**config.mk**
```make
export PLATFORM = ihp-sg13g2
export DESIGN_NAME = serial_subtractor32
export DESIGN_NICKNAME = d
export VERILOG_FILES = /design/src/rtl/serial_arith_pkg.sv /design/src/rtl/digit_subtractor.sv /design/src/rtl/serial_subtractor32.sv
export SDC_FILE = /design/constraint.sdc
export NUM_CORES = 1
export LEC_CHECK = 0
export BUFFER_PORTS_ARGS = -buffer_cell sg13g2_buf_2
export CAP_MARGIN = 20
export CORE_MARGIN = 22
export CORE_UTILIZATION = 60
export CTS_CLUSTER_DIAMETER = 120
export DETAILED_ROUTE_END_ITERATION = 16
export GPL_TIMING_DRIVEN = 0
export PLACE_DENSITY = 0.86
export SETUP_SLACK_MARGIN = 0.15
export SLEW_MARGIN = 30
export SYNTH_ARGS = -nofsm -noshare
export SYNTH_HDL_FRONTEND = slang
export SYNTH_HIERARCHICAL = 1
export SYNTH_SLANG_ARGS = --single-unit
```
**constraint.sdc**
```tcl
create_clock -name clk -period 3.73 [get_ports clk]
set_input_delay 0.373 -clock clk [delete_from_list [all_inputs] [get_ports clk]]
set_output_delay 0.373 -clock clk [all_outputs]
set_load 0.02 [all_outputs]
```
**src/rtl/serial_arith_pkg.sv**
```systemverilog
// Shared definitions for the digit-serial arithmetic units: FSM state
// encoding, default operand geometry and the derived digit count.
package serial_arith_pkg;

  typedef enum logic [1:0] {
    ST_IDLE = 2'd0,
    ST_RUN  = 2'd1,
    ST_DONE = 2'd2
  } state_e;

  localparam int DEF_WIDTH = 32;
  localparam int DEF_DIGIT = 4;
  localparam int DEF_NDIG  = DEF_WIDTH / DEF_DIGIT;
  localparam int DEF_CNT_W = (DEF_NDIG > 1) ? $clog2(DEF_NDIG) : 1;

  // Counter width for a given digit count; never narrower than one bit.
  function automatic int cnt_width(input int ndig);
    return (ndig > 1) ? $clog2(ndig) : 1;
  endfunction

endpackage

```
**src/rtl/digit_subtractor.sv**
```systemverilog
// Combinational DIGIT-bit borrow-ripple subtractor: {bout, d} = x - y - bin.
module digit_subtractor
  import serial_arith_pkg::*;
#(
  parameter int DIGIT = DEF_DIGIT
) (
  input  logic [DIGIT-1:0] x,
  input  logic [DIGIT-1:0] y,
  input  logic             bin,
  output logic [DIGIT-1:0] d,
  output logic             bout
);

  always_comb begin
    logic br;
    br = bin;
    d  = '0;
    for (int i = 0; i < DIGIT; i++) begin
      d[i] = x[i] ^ y[i] ^ br;
      // Borrow when x[i] is smaller than y[i] + incoming borrow.
      br   = (~x[i] & (y[i] | br)) | (y[i] & br);
    end
    bout = br;
  end

endmodule

```
**src/rtl/serial_subtractor32.sv**
```systemverilog
// Digit-serial subtractor: DIFF = A - B - Bin, DIGIT bits per clock, with a
// start/busy/done handshake and held result registers.
module serial_subtractor32
  import serial_arith_pkg::*;
#(
  parameter int WIDTH = DEF_WIDTH,
  parameter int DIGIT = DEF_DIGIT
) (
  input  logic             clk,
  input  logic             rst_n,
  input  logic             start,
  input  logic [WIDTH-1:0] a,
  input  logic [WIDTH-1:0] b,
  input  logic             bin,
  output logic             busy,
  output logic             done,
  output logic [WIDTH-1:0] diff,
  output logic             bout,
  output logic             ovf
);

  localparam int NDIG  = WIDTH / DIGIT;
  localparam int CNT_W = cnt_width(NDIG);

  if ((WIDTH % DIGIT) != 0) begin : g_bad_digit
    $error("serial_subtractor32: WIDTH must be a multiple of DIGIT");
  end

  state_e           state_q, state_d;
  logic [WIDTH-1:0] a_q, a_d;
  logic [WIDTH-1:0] b_q, b_d;
  logic [WIDTH-1:0] res_q, res_d;
  logic [WIDTH-1:0] diff_q, diff_d;
  logic [CNT_W-1:0] cnt_q, cnt_d;
  logic             borrow_q, borrow_d;
  logic             sa_q, sa_d;
  logic             sb_q, sb_d;
  logic             bout_q, bout_d;
  logic             ovf_q, ovf_d;

  logic [DIGIT-1:0] dig_d;
  logic             dig_bout;
  logic [WIDTH-1:0] res_shift;

  digit_subtractor #(.DIGIT(DIGIT)) u_digit (
    .x    (a_q[DIGIT-1:0]),
    .y    (b_q[DIGIT-1:0]),
    .bin  (borrow_q),
    .d    (dig_d),
    .bout (dig_bout)
  );

  // New digit enters at the top so the LSB digit ends up at bit 0 after NDIG steps.
  assign res_shift = (res_q >> DIGIT) | (WIDTH'(dig_d) << (WIDTH - DIGIT));

  always_comb begin
    state_d  = state_q;
    a_d      = a_q;
    b_d      = b_q;
    res_d    = res_q;
    cnt_d    = cnt_q;
    borrow_d = borrow_q;
    sa_d     = sa_q;
    sb_d     = sb_q;
    diff_d   = diff_q;
    bout_d   = bout_q;
    ovf_d    = ovf_q;

    case (state_q)
      ST_IDLE, ST_DONE: begin
        if (start) begin
          a_d      = a;
          b_d      = b;
          borrow_d = bin;
          sa_d     = a[WIDTH-1];
          sb_d     = b[WIDTH-1];
          res_d    = '0;
          cnt_d    = '0;
          state_d  = ST_RUN;
        end else begin
          state_d  = ST_IDLE;
        end
      end
      ST_RUN: begin
        a_d      = a_q >> DIGIT;
        b_d      = b_q >> DIGIT;
        res_d    = res_shift;
        borrow_d = dig_bout;
        cnt_d    = cnt_q + 1'b1;
        // Results are captured on the last digit so they are valid during DONE.
        if (cnt_q == CNT_W'(NDIG - 1)) begin
          state_d = ST_DONE;
          diff_d  = res_shift;
          bout_d  = dig_bout;
          ovf_d   = (sa_q ^ sb_q) & (res_shift[WIDTH-1] ^ sa_q);
        end
      end
      default: state_d = ST_IDLE;
    endcase
  end

  always_ff @(posedge clk or negedge rst_n) begin
    if (!rst_n) begin
      state_q  <= ST_IDLE;
      a_q      <= '0;
      b_q      <= '0;
      res_q    <= '0;
      cnt_q    <= '0;
      borrow_q <= 1'b0;
      sa_q     <= 1'b0;
      sb_q     <= 1'b0;
      diff_q   <= '0;
      bout_q   <= 1'b0;
      ovf_q    <= 1'b0;
    end else begin
      state_q  <= state_d;
      a_q      <= a_d;
      b_q      <= b_d;
      res_q    <= res_d;
      cnt_q    <= cnt_d;
      borrow_q <= borrow_d;
      sa_q     <= sa_d;
      sb_q     <= sb_d;
      diff_q   <= diff_d;
      bout_q   <= bout_d;
      ovf_q    <= ovf_d;
    end
  end

  assign busy = (state_q == ST_RUN);
  assign done = (state_q == ST_DONE);
  assign diff = diff_q;
  assign bout = bout_q;
  assign ovf  = ovf_q;

endmodule

```
Yosys cells after proc, flatten, opt, wreduce, memory -nomap -nowiden:

Index checks and enable logic that the tools add are counted.

* logic and storage cells: 68
* output and inout port bits: 36
* register bits after elaboration: 138
* bits of input ports: 68

* bitwise operators: 32
* mux-type cells: 13
* reductions and logical operators: 6
* add/subtract/negate cells: 1
* equal/unequal tests: 5

Operator list (count)
* $pmux W32 S2: 3
* $mux W32: 3
* $or A28 B32 Y32: 1
* $xor A1 B1 Y1: 10
* $and A1 B1 Y1: 9
* $or A1 B1 Y1: 8
* $pmux W3 S2: 1
* $reduce_and A2 Y1: 3
* $not A1 Y1: 4
* $pmux W2 S2: 1
* $add A3 B1 Y3 const B: 1
* $eq A3 B3 Y1 const B: 1
* $mux W3: 1
* $eq A2 B1 Y1 const B: 1
* $eq A2 B2 Y1 const B: 1
* $logic_not A2 Y1: 1
* $mux W1: 2
* $mux W2: 1
* $ne A2 B1 Y1 const B: 1
* $ne A2 B2 Y1 const B: 1
* $pmux W1 S2: 1
* $reduce_bool A2 Y1: 1
* $reduce_or A2 Y1: 1

Longest topological paths before layout:

Gate-level depths: netlist of run 1.

* word-level depth: 13
* gate-level depth with buffers: 7
* mapped depth without buffers: 7

Modules after synthesis:

The synthesis of run 1 kept the hierarchy.

By module, submodules not included
* serial_subtractor32: area an instance 10857.4 um2, sequential area each 6564.5 um2, cells each 404, times used 1
* digit_subtractor: area an instance 348.4 um2, sequential area each 0.0 um2, cells each 33, times used 1

Worst setup path after synthesis of run 1:

OpenSTA, ideal clock, no wires.

* path kind: flip-flop to flip-flop
* start point: reg borrow_q
* end point: reg ovf_q, in the netlist ovf
* path slack: 2.542 ns
* data required time: 3.608 ns
* clock period less this slack: 1.188 ns
* data arrival time: 1.066 ns
* cell stages (with the launch flop): 8
* cells stage by stage: dfrbpq_1 -> nand2b_2 -> a221oi_1 -> o21ai_1 -> a221oi_1 -> nand2b_1 -> o21ai_1 -> mux2_1

* longest elaborated chain between the ends: 13
* elaborated cells between the ends (all ways): 16
* those cells by class: 16 x bitwise

RTL lines
* start, declared: line serial_subtractor32.sv:35 `logic borrow_q, borrow_d;`
* start signal, assigned: line serial_subtractor32.sv:121 `borrow_q <= borrow_d;`
* $or A1 B1 Y1: line digit_subtractor.sv:21 `br = (~x[i] & (y[i] | br)) | (y[i] & br);`
* $and A1 B1 Y1: line digit_subtractor.sv:21
* $or A1 B1 Y1 *: line digit_subtractor.sv:21
* $or A1 B1 Y1: line digit_subtractor.sv:21
* $and A1 B1 Y1: line digit_subtractor.sv:21
* $or A1 B1 Y1 *: line digit_subtractor.sv:21
* $or A1 B1 Y1: line digit_subtractor.sv:21
* $and A1 B1 Y1: line digit_subtractor.sv:21
* $or A1 B1 Y1 *: line digit_subtractor.sv:21
* $xor A1 B1 Y1 *: line digit_subtractor.sv:19 `d[i] = x[i] ^ y[i] ^ br;`
* net dig_d[3]: line serial_subtractor32.sv:41 `logic [DIGIT-1:0] dig_d;`
* $or A28 B32 Y32 *: line serial_subtractor32.sv:54 `assign res_shift = (res_q >> DIGIT) | (WIDTH'(dig_d) << (WIDTH - DIGIT));`
* $xor A1 B1 Y1 *: line serial_subtractor32.sv:95 `ovf_d = (sa_q ^ sb_q) & (res_shift[WIDTH-1] ^ sa_q);`
* $and A1 B1 Y1 *: line serial_subtractor32.sv:95
* end signal, assigned: line serial_subtractor32.sv:126 `ovf_q <= ovf_d;`
* end, declared: line serial_subtractor32.sv:39 `logic ovf_q, ovf_d;`

Mark *: on every way through the listed nets, which the timed path passes. The rest lies on a longest branch.
A chain may end at the register's enable or synchronous reset.

Worst setup path after layout of run 1:

* start point: reg state_q[0]
* end point: out busy

* longest elaborated chain between the ends: 1

RTL lines
* start, declared: line serial_subtractor32.sv:29 `state_e state_q, state_d;`
* start signal, assigned: line serial_subtractor32.sv:116 `state_q <= state_d;`
* $eq A2 B1 Y1: line serial_subtractor32.sv:130 `assign busy = (state_q == ST_RUN);`
* end, declared: line serial_subtractor32.sv:15 `output logic busy,`

Every way passes these cells.

==> key figures, run 1 <==
GRT
  • Initial antenna violation count: 0
  • First-pass GRT wire length: slightly above 30000 um
  • GRT Util Overall: 0.0842
  • Vias in the first global route: around 4400
  • Grt ovf: 0
  • Largest net degree at the start of global routing: 17

Setup path
  • CP Depth: 6
  • Endpoint class of the critical path: primary output
  • Worst R2R Path Depth: 8
  • WS Path Type: flip-flop to primary output
  • Cell family with most CP delay: buffers and inverters
  • CP max stage delay: 220 ps
  • Crit path from: state_q[0]
  • Worst Path Buf+Inv: 5
  • CP arrival: roughly 1200 ps
  • Crit-path cells: nand2b_2 > buf_8 > inv_8 > buf_2 > buf_1 > buf_2
  • Crit path capture: busy
  • Max stage delay cell, worst path: dfrbpq_1
  • Worst r2r dst: b_q[27]
  • Worst-path fanout max: 8
  • Worst endpoint required time: approximately 3400 ps
  • CP startpoint kind: flip-flop
  • Worst r2r src: state_q[0]
  • Reg2reg setup slack: 2150 ps
  • CP most frequent cell: buf_2

Place
  • Worst slack at placement: between 1500 and 2000 ps
  • Port bufs: roughly 100
  • Detailed-placement wirelength estimate: 15500 um
  • Placed Cells: 585
  • Gp weighted congestion: 0.529

Die
  • Die X: approximately 180 um
  • Initial core utilization: 0.621
  • Core area: 18000 um2
  • N_taps: 0
  • DIE AREA: 32600 um2
  • Ports: 104
  • Row count: 35
  • Die Y-Extent: about 180 um

Drt
  • Via count: about 4000
  • Iteration-0 DRC count of the detailed router: 132
  • Post-detailed-route DRC marker count: 0
  • WL Metal4: between 400 and 500 um
  • WL Metal3: 8630 um
  • DRT antenna net count: 0
  • Vias/cell: approximately 6.2
  • Final WL: just over 20000 um
  • Metal2 WL: 11300 um
  • DR pass1 iterations: 4
  • Routed len/inst: 31.8 um

CTS
  • CTS max path bufs: 3
  • Clock Latency Late Sink: roughly 430 ps
  • CTS tree: built
  • Post-cts resize count: 0
  • Clock slew at reported path FFs: 40 ps
  • CTS Root Buffer Type: buf_4
  • CTS Hold Bufs: 0
  • CTS Sinks: 134
  • CTS Buf Count: 49
  • # H-tree levels: 5
  • Setup repair bufs after CTS: 0

Timing
  • Fin crit share: 0.433
  • Setup TNS: 0 ps
  • Worst Skew: 11.0 ps
  • Max-fanout violation count: 1
  • Final hold viol count: 0
  • Slew headroom: 0.864
  • Worst-margin pin slew: 340 ps
  • Max-slew violation count: 0
  • Tmin final: 1620 ps
  • Peak Freq: 618 MHz
  • RSZ-0062 raised after global routing: no
  • Worst setup margin: roughly 2100 ps
  • Final setup vio count: 0

Pwr
  • Leak pwr: roughly 410 nW
  • Worst vdd ir: roughly 4.8 mV
  • Power per cell area: 435 nW/um2

Worst hold path
  • Worst Hold Class: input port to flip-flop

Synth
  • Count of state elements after synthesis: roughly 130
  • Post-synthesis cell count: 437
  • Mapped Avg Cell Area: roughly 26 um2
  • Synthesized Nets: 505
  • Ys Warns: 4
  • Primary FF master, synth: dfrbpq_1
  • Post-synthesis sequential area ratio: 0.586
  • Distinct cells, synth: 29
  • Synth Cell Area: around 11000 um2

Final layout
  • Area growth, synth to finish: 19.2%
  • Layout fillers: 703
  • Fin cells: 640
  • Nets@finish: roughly 700
  • Antenna diode count: 0
  • Ratio of cells with drive above 1 in the final layout: 0.288

Status
  • Failing checks: max-fanout violations
  • Status: complete, but fails checks

Flow run
  • MaxCap Viol Count: 0
[per-layer routing]
metal	up-vias	share of wire	GRT usage
Metal4	0	0.020	0.00109
Metal5	-	0	0
Metal1	2054	-	-
Metal3	51	0.42	0.126
Metal2	1859	0.56	0.221
[stage by stage]
step	cell area [um2]	util	hold WS (ps)	power [mW]
after global routing	13400	0.741	149	6.06
after global placement	12100	0.673	298	4.65
after floorplan	11200	-	291	4.25
final	13400	0.741	170	5.81
after CTS	13400	0.741	159	5.83
after detailed placement	12500	0.691	301	4.77
[cell type report]
| class | count | area [um2] | share of cell area |
|---|---|---|---|
| timing repair buffer | 148 | 1260 | 0.0944 |
| sequential | 134 | 6560 | 0.492 |
| multi-input combinational | 273 | 4060 | 0.304 |
| inverter | 3 | 29.0 | 0.00217 |
| clock buffer | 49 | 856 | 0.0641 |
| clock inverter | 6 | 32.7 | 0.00245 |
| buffer | 27 | 557 | 0.0417 |
[worst register-to-register path: stages, from the launching register on]
cell	delay, ps
dfrbpq_1	220
nand2b_1	100
buf_4	100
buf_16	70
buf_1	260
buf_8	160
buf_1	220
mux2_1	220
mux2_1	120
[where the power goes]
group	switching (mW)	total, mW	internal, mW
combinational	0.725	1.76	1.04
clock	0.409	1.05	0.641
sequential	0.230	2.99	2.76
total	1.36	5.81	4.44
[flip-flops by register name (all words and copies together), names as in the netlist]
| register | cells |
|---|---|
| a_q | 32 |
| diff | 32 |
| ovf | 1 |
| res_q | 28 |
| cnt_q | 3 |
| sb_q | 1 |
| sa_q | 1 |
| b_q | 32 |
| borrow_q | 1 |
| bout | 1 |
| state_q | 2 |
[cell families (layout without fill, tap and decap cells)]
| group | after synthesis | in the layout | share of synthesized area |
|---|---|---|---|
| buf+inv | 30 | 233 | 0.0523 |
| mux | 151 | 151 | 0.244 |
| flops | 134 | 134 | 0.586 |
| xor+xnor | 5 | 5 | 0.00648 |
| simple gates | 69 | 69 | 0.0581 |
| compound gates | 48 | 48 | 0.0528 |
[Yosys cell counts, drive strengths merged, types with 2 or more instances]
master	count	area, um2
a221oi	2	29.0
nand3b	2	25.4
xor2	2	29.0
and3	2	25.4
inv	3	29.0
nand3	2	18.1
nand2b	11	111
dfrbpq	134	6560
and2	40	365
o21ai	5	45.4
xnor2	3	43.5
mux2	151	2740
nand2	4	29.0
a21o	40	508
buf	27	557
nor2b	4	36.3
[cell usage in the layout (no fill, tap or decap), drive strengths merged]
cell type	netlist	routed
buf	27	224
mux2	151	151
dfrbpq	134	134
a21o	40	40
and2	40	40
nand2b	11	11
inv	3	9
o21ai	5	5
nor2b	4	4
nand2	4	4
xnor2	3	3
nand3	2	2
nand3b	2	2
xor2	2	2
a221oi	2	2
and3	2	2
nor2	1	1
nor3	1	1
or2	1	1
nand4	1	1
a21oi	1	1
[how the worst min path moves through the flow]
stage / cells after the start / endpoint / startpoint
after floorplan: 1 / a_q[28] / a_q[28]
after global placement: 1 / res_q[5] / res_q[5]
after detailed placement: 1 / a_q[29] / a_q[29]
after CTS: 3 / a_q[29] / a[29]
after global routing: 3 / a_q[29] / a[29]
final: 3 / a_q[29] / a[29]
(Power assumes the default switching activity.)
==> run 2, diff against run 1 <==
Settings changed: ABC_AREA set to 1, CORE_UTILIZATION 60 to 52, PLACE_DENSITY 0.86 to 0.78.
Clock period 3.73 ns to 1.3 ns, I/O delays scaled along.
==> key figures, run 2 <==
CTS
  • Clock slew at reported path FFs: 20 ps (-20 ps)
  • # H-tree levels: 5 (unchanged)
  • Clock Latency Late Sink: 370 ps (-60 ps)
  • CTS tree: built
  • CTS max path bufs: 3 (unchanged)
  • CTS Buf Count: 49 (unchanged)
  • CTS Root Buffer Type: buf_8
  • CTS Sinks: 134 (unchanged)

Die
  • Initial core utilization: 0.526 (-0.0952)
  • Core area: 23100 um2 (+28%)
  • Die X: 197 um (+8.9%)
  • N_taps: 0 (unchanged)
  • DIE AREA: 38700 um2 (+19%)
  • Die Y-Extent: 197 um (+8.9%)
  • Row count: 40 (+14%)
  • Ports: 104 (unchanged)

Pwr
  • Leak pwr: 573 nW (+41%)
  • Clock power frac: 0.247 (+0.066)
  • Worst vdd ir: 34.9 mV (+620%)
  • Switching Power: 5.82 mW (+330%)
  • Power per cell area: 1290 nW/um2 (+200%)
  • Sw frac: 0.278 (+0.0434)
  • Total power: 20.9 mW (+260%)
  • Part of the power in registers: 0.419 (-0.096)
  • Int Pwr: 15.1 mW (+240%)
  • Comb pwr share: 0.334 (+0.030)

Timing
  • Slew headroom: 0.902 (+0.0373)
  • Fin crit share: 0.901
  • Final setup vio count: 0 (unchanged)
  • RSZ-0062 raised after global routing: yes
  • Final hold viol count: 0 (unchanged)
  • Fin Hold WS: 13.3 ps (-157 ps)
  • Worst-margin pin slew: 246 ps (-93.5 ps)
  • Worst setup margin: 129 ps (-1980 ps)
  • Max-fanout violation count: 1 (unchanged)
  • Max-slew violation count: 0 (unchanged)
  • Tmin final: roughly 1200 ps
  • Peak Freq: approximately 850 MHz
  • Worst Skew: 6.80 ps (-4.17 ps)

Status
  • Failing checks: max-fanout violations
  • Status: complete, but fails checks

Drt
  • DRT antenna net count: 0 (unchanged)
  • Via count: 5795 (+46%)
  • DR top layer: Metal4
  • WL Metal3: 11000 um (+28%)
  • Post-detailed-route DRC marker count: 0 (unchanged)
  • Iteration-0 DRC count of the detailed router: 268 (+100%)
  • Final WL: 25900 um (+27%)
  • Routed len/inst: 24.5 um (-23%)
  • WL Metal4: 560 um (+38%)
  • Vias/cell: 5.49 (-11%)
  • DR pass1 iterations: 4 (unchanged)
  • Metal2 WL: 14300 um (+26%)

GRT
  • GRT Util Overall: 0.0905 (+0.00624)
  • First-pass GRT wire length: 40200 um (+29%)
  • Grt ovf: 0 (unchanged)
  • Largest net degree at the start of global routing: 17 (unchanged)
  • Initial antenna violation count: 0 (unchanged)
  • Vias in the first global route: 6067 (+38%)

Final layout
  • Commonest non-fill, non-tap cell in the layout: nand2_1
  • Nets@finish: 1119 (+59%)
  • Area growth, synth to finish: 33.1%
  • Layout fillers: 1097 (+56%)
  • Design area: 16200 um2 (+21%)
  • Most frequent cells in the layout: nand2_1, dfrbpq_1, buf_2, nand3_1, buf_8
  • Fin cells: 1055 (+65%)
  • Antenna diode count: 0 (unchanged)
  • Ratio of cells with drive above 1 in the final layout: 0.267 (-0.0202)

Synth
  • Count of state elements after synthesis: 134 (unchanged)
  • Distinct cells, synth: 20 (-31%)
  • Complex-gate fraction of the synthesized area: 0.0306 (-0.0222)
  • Yosys top cell area share: 0.541 (-0.0452)
  • Post-synthesis sequential area ratio: 0.541 (-0.0452)
  • XOR/XNOR share of the synthesized area: 0.00359 (-0.00289)
  • Multiplexer share of the synthesized area: 0 (-0.244)
  • Post-synthesis cell count: 788 (+80%)
  • Synthesized Nets: 856 (+70%)
  • Most frequent cell after synthesis: nand2_1
  • Post-synth top cells: nand2_1, dfrbpq_1, nand3_1
  • Largest area contributor in the netlist: dfrbpq_1
  • Mapped Avg Cell Area: 15.4 um2 (-40%)
  • Area contributors post-synth: dfrbpq_1, nand2_1, nand3_1
  • Synth Cell Area: 12100 um2 (+8.4%)
  • Ys Warns: 4 (unchanged)
  • Simple-Gate Fraction of Synth Area: 0.336 (+0.278)
  • Largest family of logic cells by synthesized area: simple AND/OR/NAND/NOR gates
  • Primary FF master, synth: dfrbpq_1

Setup path
  • CP startpoint kind: flip-flop
  • Endpoint class of the critical path: primary output
  • Crit-path cells: buf_8 > inv_4 > nor2_2 > buf_8 > buf_16 > buf_16 > buf_16
  • WS Path Type: flip-flop to primary output
  • Worst-path fanout max: 5 (-3)
  • Cell family with most CP delay: buffers and inverters
  • CP arrival: 1040 ps (-200 ps)
  • CP most frequent cell: buf_16
  • Max stage delay cell, worst path: dfrbpq_2
  • Worst endpoint required time: 1170 ps (-2190 ps)
  • CP max stage delay: 190 ps (-30 ps)
  • Worst Path Buf+Inv: 6 (+1)

Place
  • Port bufs: 103 (unchanged)
  • Detailed-placement wirelength estimate: 18700 um (+21%)
  • Placed Area: 13600 um2 (+8.9%)
  • Gp weighted congestion: 0.547 (+3.4%)
  • Worst slack at placement: -426 ps (-2390 ps)
  • Placed Cells: 960 (+64%)

Worst hold path
  • Worst Hold Class: input port to flip-flop

Flow run
  • MaxCap Viol Count: 0 (unchanged)
run 2: tightest hold or removal path, cell delays in order:
cell and delay (ps):
buf_2 60, nand2_1 30, nand2_1 40, nand2_1 30, nand2_1 40
run 2: metrics by stage:
step                 util  TNS [ps]
finish              0.700         0
global route        0.700         0
CTS                 0.690         0
detailed placement  0.588    -30750
global placement    0.567    -94410
floorplan               -         0
run 2: cells by family after synthesis:
group / count (synthesis)
buffers and inverters: 85
AND/OR/NAND/NOR: 525
XOR/XNOR: 3
AO/OA/AOI/OAI: 41
flip-flops: 134
run 2: worst paths after layout:
check,startpoint,end,slack (ps),depth (start not counted)
worst max-delay path,state_q[0],busy,130,7
worst min-delay path,a[6],a_q[6],10,5
worst max register to register,state_q[0],a_q[18],200,10
worst min register to register,diff[4],diff[4],280,2
max in group asynchronous,rst_n,a_q[13],640,4
min in group asynchronous,rst_n,diff[27],260,3
run 2: power by group through the flow:
stage / combinational (mW) / sequential (mW) / clock (mW)
2_1_floorplan: 3.82 / 8.89 / 0
3_3_place_gp: 5.47 / 8.76 / 0
3_5_place_dp: 5.97 / 8.79 / 0
4_1_cts: 6.58 / 8.76 / 5.19
5_1_grt: 7.68 / 8.90 / 5.41
6_report: 6.98 / 8.78 / 5.17
run 2: metal layers:
| layer | track usage | up-vias |
|---|---|---|
| Metal5 | 0 | - |
| Metal4 | 0.00127 | 0 |
| Metal3 | 0.142 | 93 |
| Metal2 | 0.228 | 2622 |
| Metal1 | - | 3080 |
run 2: what timing repair did:
| action | in CTS | in global routing |
|---|---|---|
| hold buffers | 31 | 0 |
| resized for setup | 49 | 36 |
| pin swaps | 2 | 5 |
| endpoints found under the setup margin | 95 | 115 |
| endpoints found under the hold margin | 33 | 0 |
| setup buffers | 7 | 1 |
run 2: layout make-up:
type	count	area, um2	share of cell area
flip-flops and latches	134	6570	0.406
plain buffers	49	933	0.0577
inverters	36	216	0.0134
multi-input cells	569	4500	0.278
clock inverters	6	32.7	0.00202
clock buffers	49	1500	0.0930
repair buffers	212	2410	0.149
==> run 3, diff against run 2 <==
Settings changed: CAP_MARGIN 20 to unset, CORE_UTILIZATION 52 to 60, PLACE_DENSITY 0.78 to 0.91.
Clock period 1.3 ns to 1.5 ns, I/O delays scaled along.
==> key figures, run 3 (same netlist as run 2, synthesis figures left out) <==
Status
  • Status: complete, but fails checks
  • Failing checks: max-fanout violations

CTS
  • Clock slew at reported path FFs: 20 ps (about the same)
  • Clock Latency Late Sink: 360 ps (about the same)
  • CTS tree: built
  • Setup repair bufs after CTS: 0 (-7)
  • CTS max path bufs: 3 (unchanged)
  • # H-tree levels: 5 (unchanged)
  • CTS Sinks: 134 (unchanged)
  • CTS Root Buffer Type: buf_8
  • CTS Buf Count: 49 (unchanged)

Setup path
  • Worst R2R Path Depth: 10 (unchanged)
  • CP startpoint kind: flip-flop
  • Worst r2r dst: res_q[28]
  • Endpoint class of the critical path: primary output
  • Worst r2r src: state_q[0]
  • Worst endpoint required time: 1350 ps (+180 ps)
  • Reg2reg setup slack: 220 ps (+20 ps)
  • WS Path Type: flip-flop to primary output
  • CP arrival: 1180 ps (+140 ps)
  • Worst-path fanout max: 8 (+3)

Place
  • Placed Area: 13600 um2 (about the same)
  • Port bufs: 103 (unchanged)
  • Detailed-placement wirelength estimate: 19200 um (+2.8%)
  • Gp weighted congestion: 0.517 (-5.4%)
  • Worst slack at placement: -206 ps (+220 ps)

Pwr
  • Sw frac: 0.290 (+0.0122)
  • Comb pwr share: 0.312 (-0.022)
  • Leak pwr: 430 nW (-25%)
  • Part of the power in registers: 0.433 (+0.014)
  • Clock power frac: 0.255 (+0.008)
  • Int Pwr: 12.5 mW (-17%)
  • Power per cell area: 1150 nW/um2 (-11%)
  • Switching Power: 5.12 mW (-12%)
  • Worst vdd ir: 19.0 mV (-45%)

Worst hold path
  • Hold Path Cell Cnt: 5 (unchanged)
  • Worst Hold Class: input port to flip-flop
  • WHS Endpoint: a_q[16]
  • Hold Crit Start: a[16]

GRT
  • GRT Util Overall: 0.106 (+0.0151)
  • Initial antenna violation count: 0 (unchanged)
  • First-pass GRT wire length: 41300 um (+2.8%)
  • Vias in the first global route: 6024 (-0.71%)
  • Largest net degree at the start of global routing: 17 (unchanged)
  • Grt ovf: 0 (unchanged)

Die
  • Row count: 37 (-7.5%)
  • Die X: 186 um (-5.4%)
  • Ports: 104 (unchanged)
  • Initial core utilization: 0.611 (+0.0849)
  • N_taps: 0 (unchanged)
  • Core area: 19900 um2 (-14%)
  • Die Y-Extent: 186 um (-5.4%)
  • DIE AREA: 34700 um2 (-10%)

Drt
  • DRT antenna net count: 0 (unchanged)
  • Final WL: 27000 um (+4.4%)
  • Iteration-0 DRC count of the detailed router: 398 (+49%)
  • Vias/cell: 5.88 (+7.1%)
  • DR pass1 iterations: 4 (unchanged)
  • Routed len/inst: 26.4 um (+7.7%)
  • Post-detailed-route DRC marker count: 0 (unchanged)
  • Via count: 6017 (+3.8%)

Final layout
  • Nets@finish: 1087 (-2.9%)
  • Layout fillers: 776 (-29%)
  • Commonest non-fill, non-tap cell in the layout: nand2_1
  • Fin util: 0.770 (+0.0699)
  • Ratio of cells with drive above 1 in the final layout: 0.249 (-0.0180)
  • Antenna diode count: 0 (unchanged)
  • Design area: 15300 um2 (-5.3%)
  • Area growth, synth to finish: 26.1%
  • Most frequent cells in the layout: nand2_1, dfrbpq_1, buf_2, nand3_1, buf_1

Timing
  • Final hold viol count: 0 (unchanged)
  • Setup TNS: 0 ps (unchanged)
  • Max-slew violation count: 0 (unchanged)
  • Worst setup margin: 173 ps (+44.7 ps)
  • Slew headroom: 0.897 (-0.00437)
  • Tmin final: around 1300 ps
  • Worst Skew: 9.66 ps (+2.86 ps)
  • Max-fanout violation count: 1 (unchanged)
  • RSZ-0062 raised after global routing: yes
  • Worst-margin pin slew: 257 ps (+10.9 ps)
  • Fin crit share: 0.884
  • Final setup vio count: 0 (unchanged)
  • Peak Freq: about 750 MHz

Flow run
  • MaxCap Viol Count: 0 (unchanged)
-- run 3: layout make-up --
class	count	area (um2)	area share
inverter	36	210	0.0137
clock buffer	49	1500	0.0983
timing repair buffer	180	1620	0.106
sequential	134	6560	0.429
clock inverter	6	32.7	0.00213
multi-input combinational	569	4500	0.294
buffer	49	880	0.0575
-- run 3: worst max path at each step --
stage / end / cells after the start / startpoint
detailed placement: a_q[22] / 11 / state_q[0]
global route: busy / 7 / state_q[0]
global placement: a_q[21] / 1 / rst_n
CTS: busy / 7 / state_q[0]
floorplan: ovf / 13 / a_q[0]
finish: busy / 7 / state_q[0]
-- run 3: power by group through the flow --
stage                     registers, mW  clock network [mW]  logic, mW
after floorplan                    7.71                   0       3.31
after global placement             7.58                   0       4.69
after detailed placement           7.63                   0       5.18
after CTS                          7.61                4.48       5.40
after global routing               7.72                4.66       6.04
final                              7.63                4.49       5.49
-- run 3: repair_timing --
item	CTS	global route
hold buffers	8	0
pin swaps	0	1
endpoints found under the setup margin	91	41
hold endpoints to repair	10	0
gates resized for setup	14	7
-- run 3: layer usage --
metal / GRT usage / wire [um] / vias up
Metal1: - / - / 3022
Metal2: 0.277 / 14500 / 2793
Metal3: 0.154 / 11100 / 200
Metal4: 0.00674 / 1370 / 2
Metal5: 0 / 11 / -
-- run 3: worst max-delay path, stage by stage (launching register included) --
cell and delay (ps):
dfrbpq_1 190, buf_8 100, inv_2 30, nor2_2 100, buf_8 110, buf_4 110
buf_8 80, buf_2 100
-- run 3: per-stage QoR --
step | hold WS [ps] | total power [mW] | instances
2_1_floorplan | 247 | 11.0 | 788
3_3_place_gp | 274 | 12.3 | 891
3_5_place_dp | 276 | 12.8 | 959
4_1_cts | 14.1 | 17.5 | 1022
5_1_grt | 21.1 | 18.4 | 1023
6_report | 29.8 | 17.6 | 1023
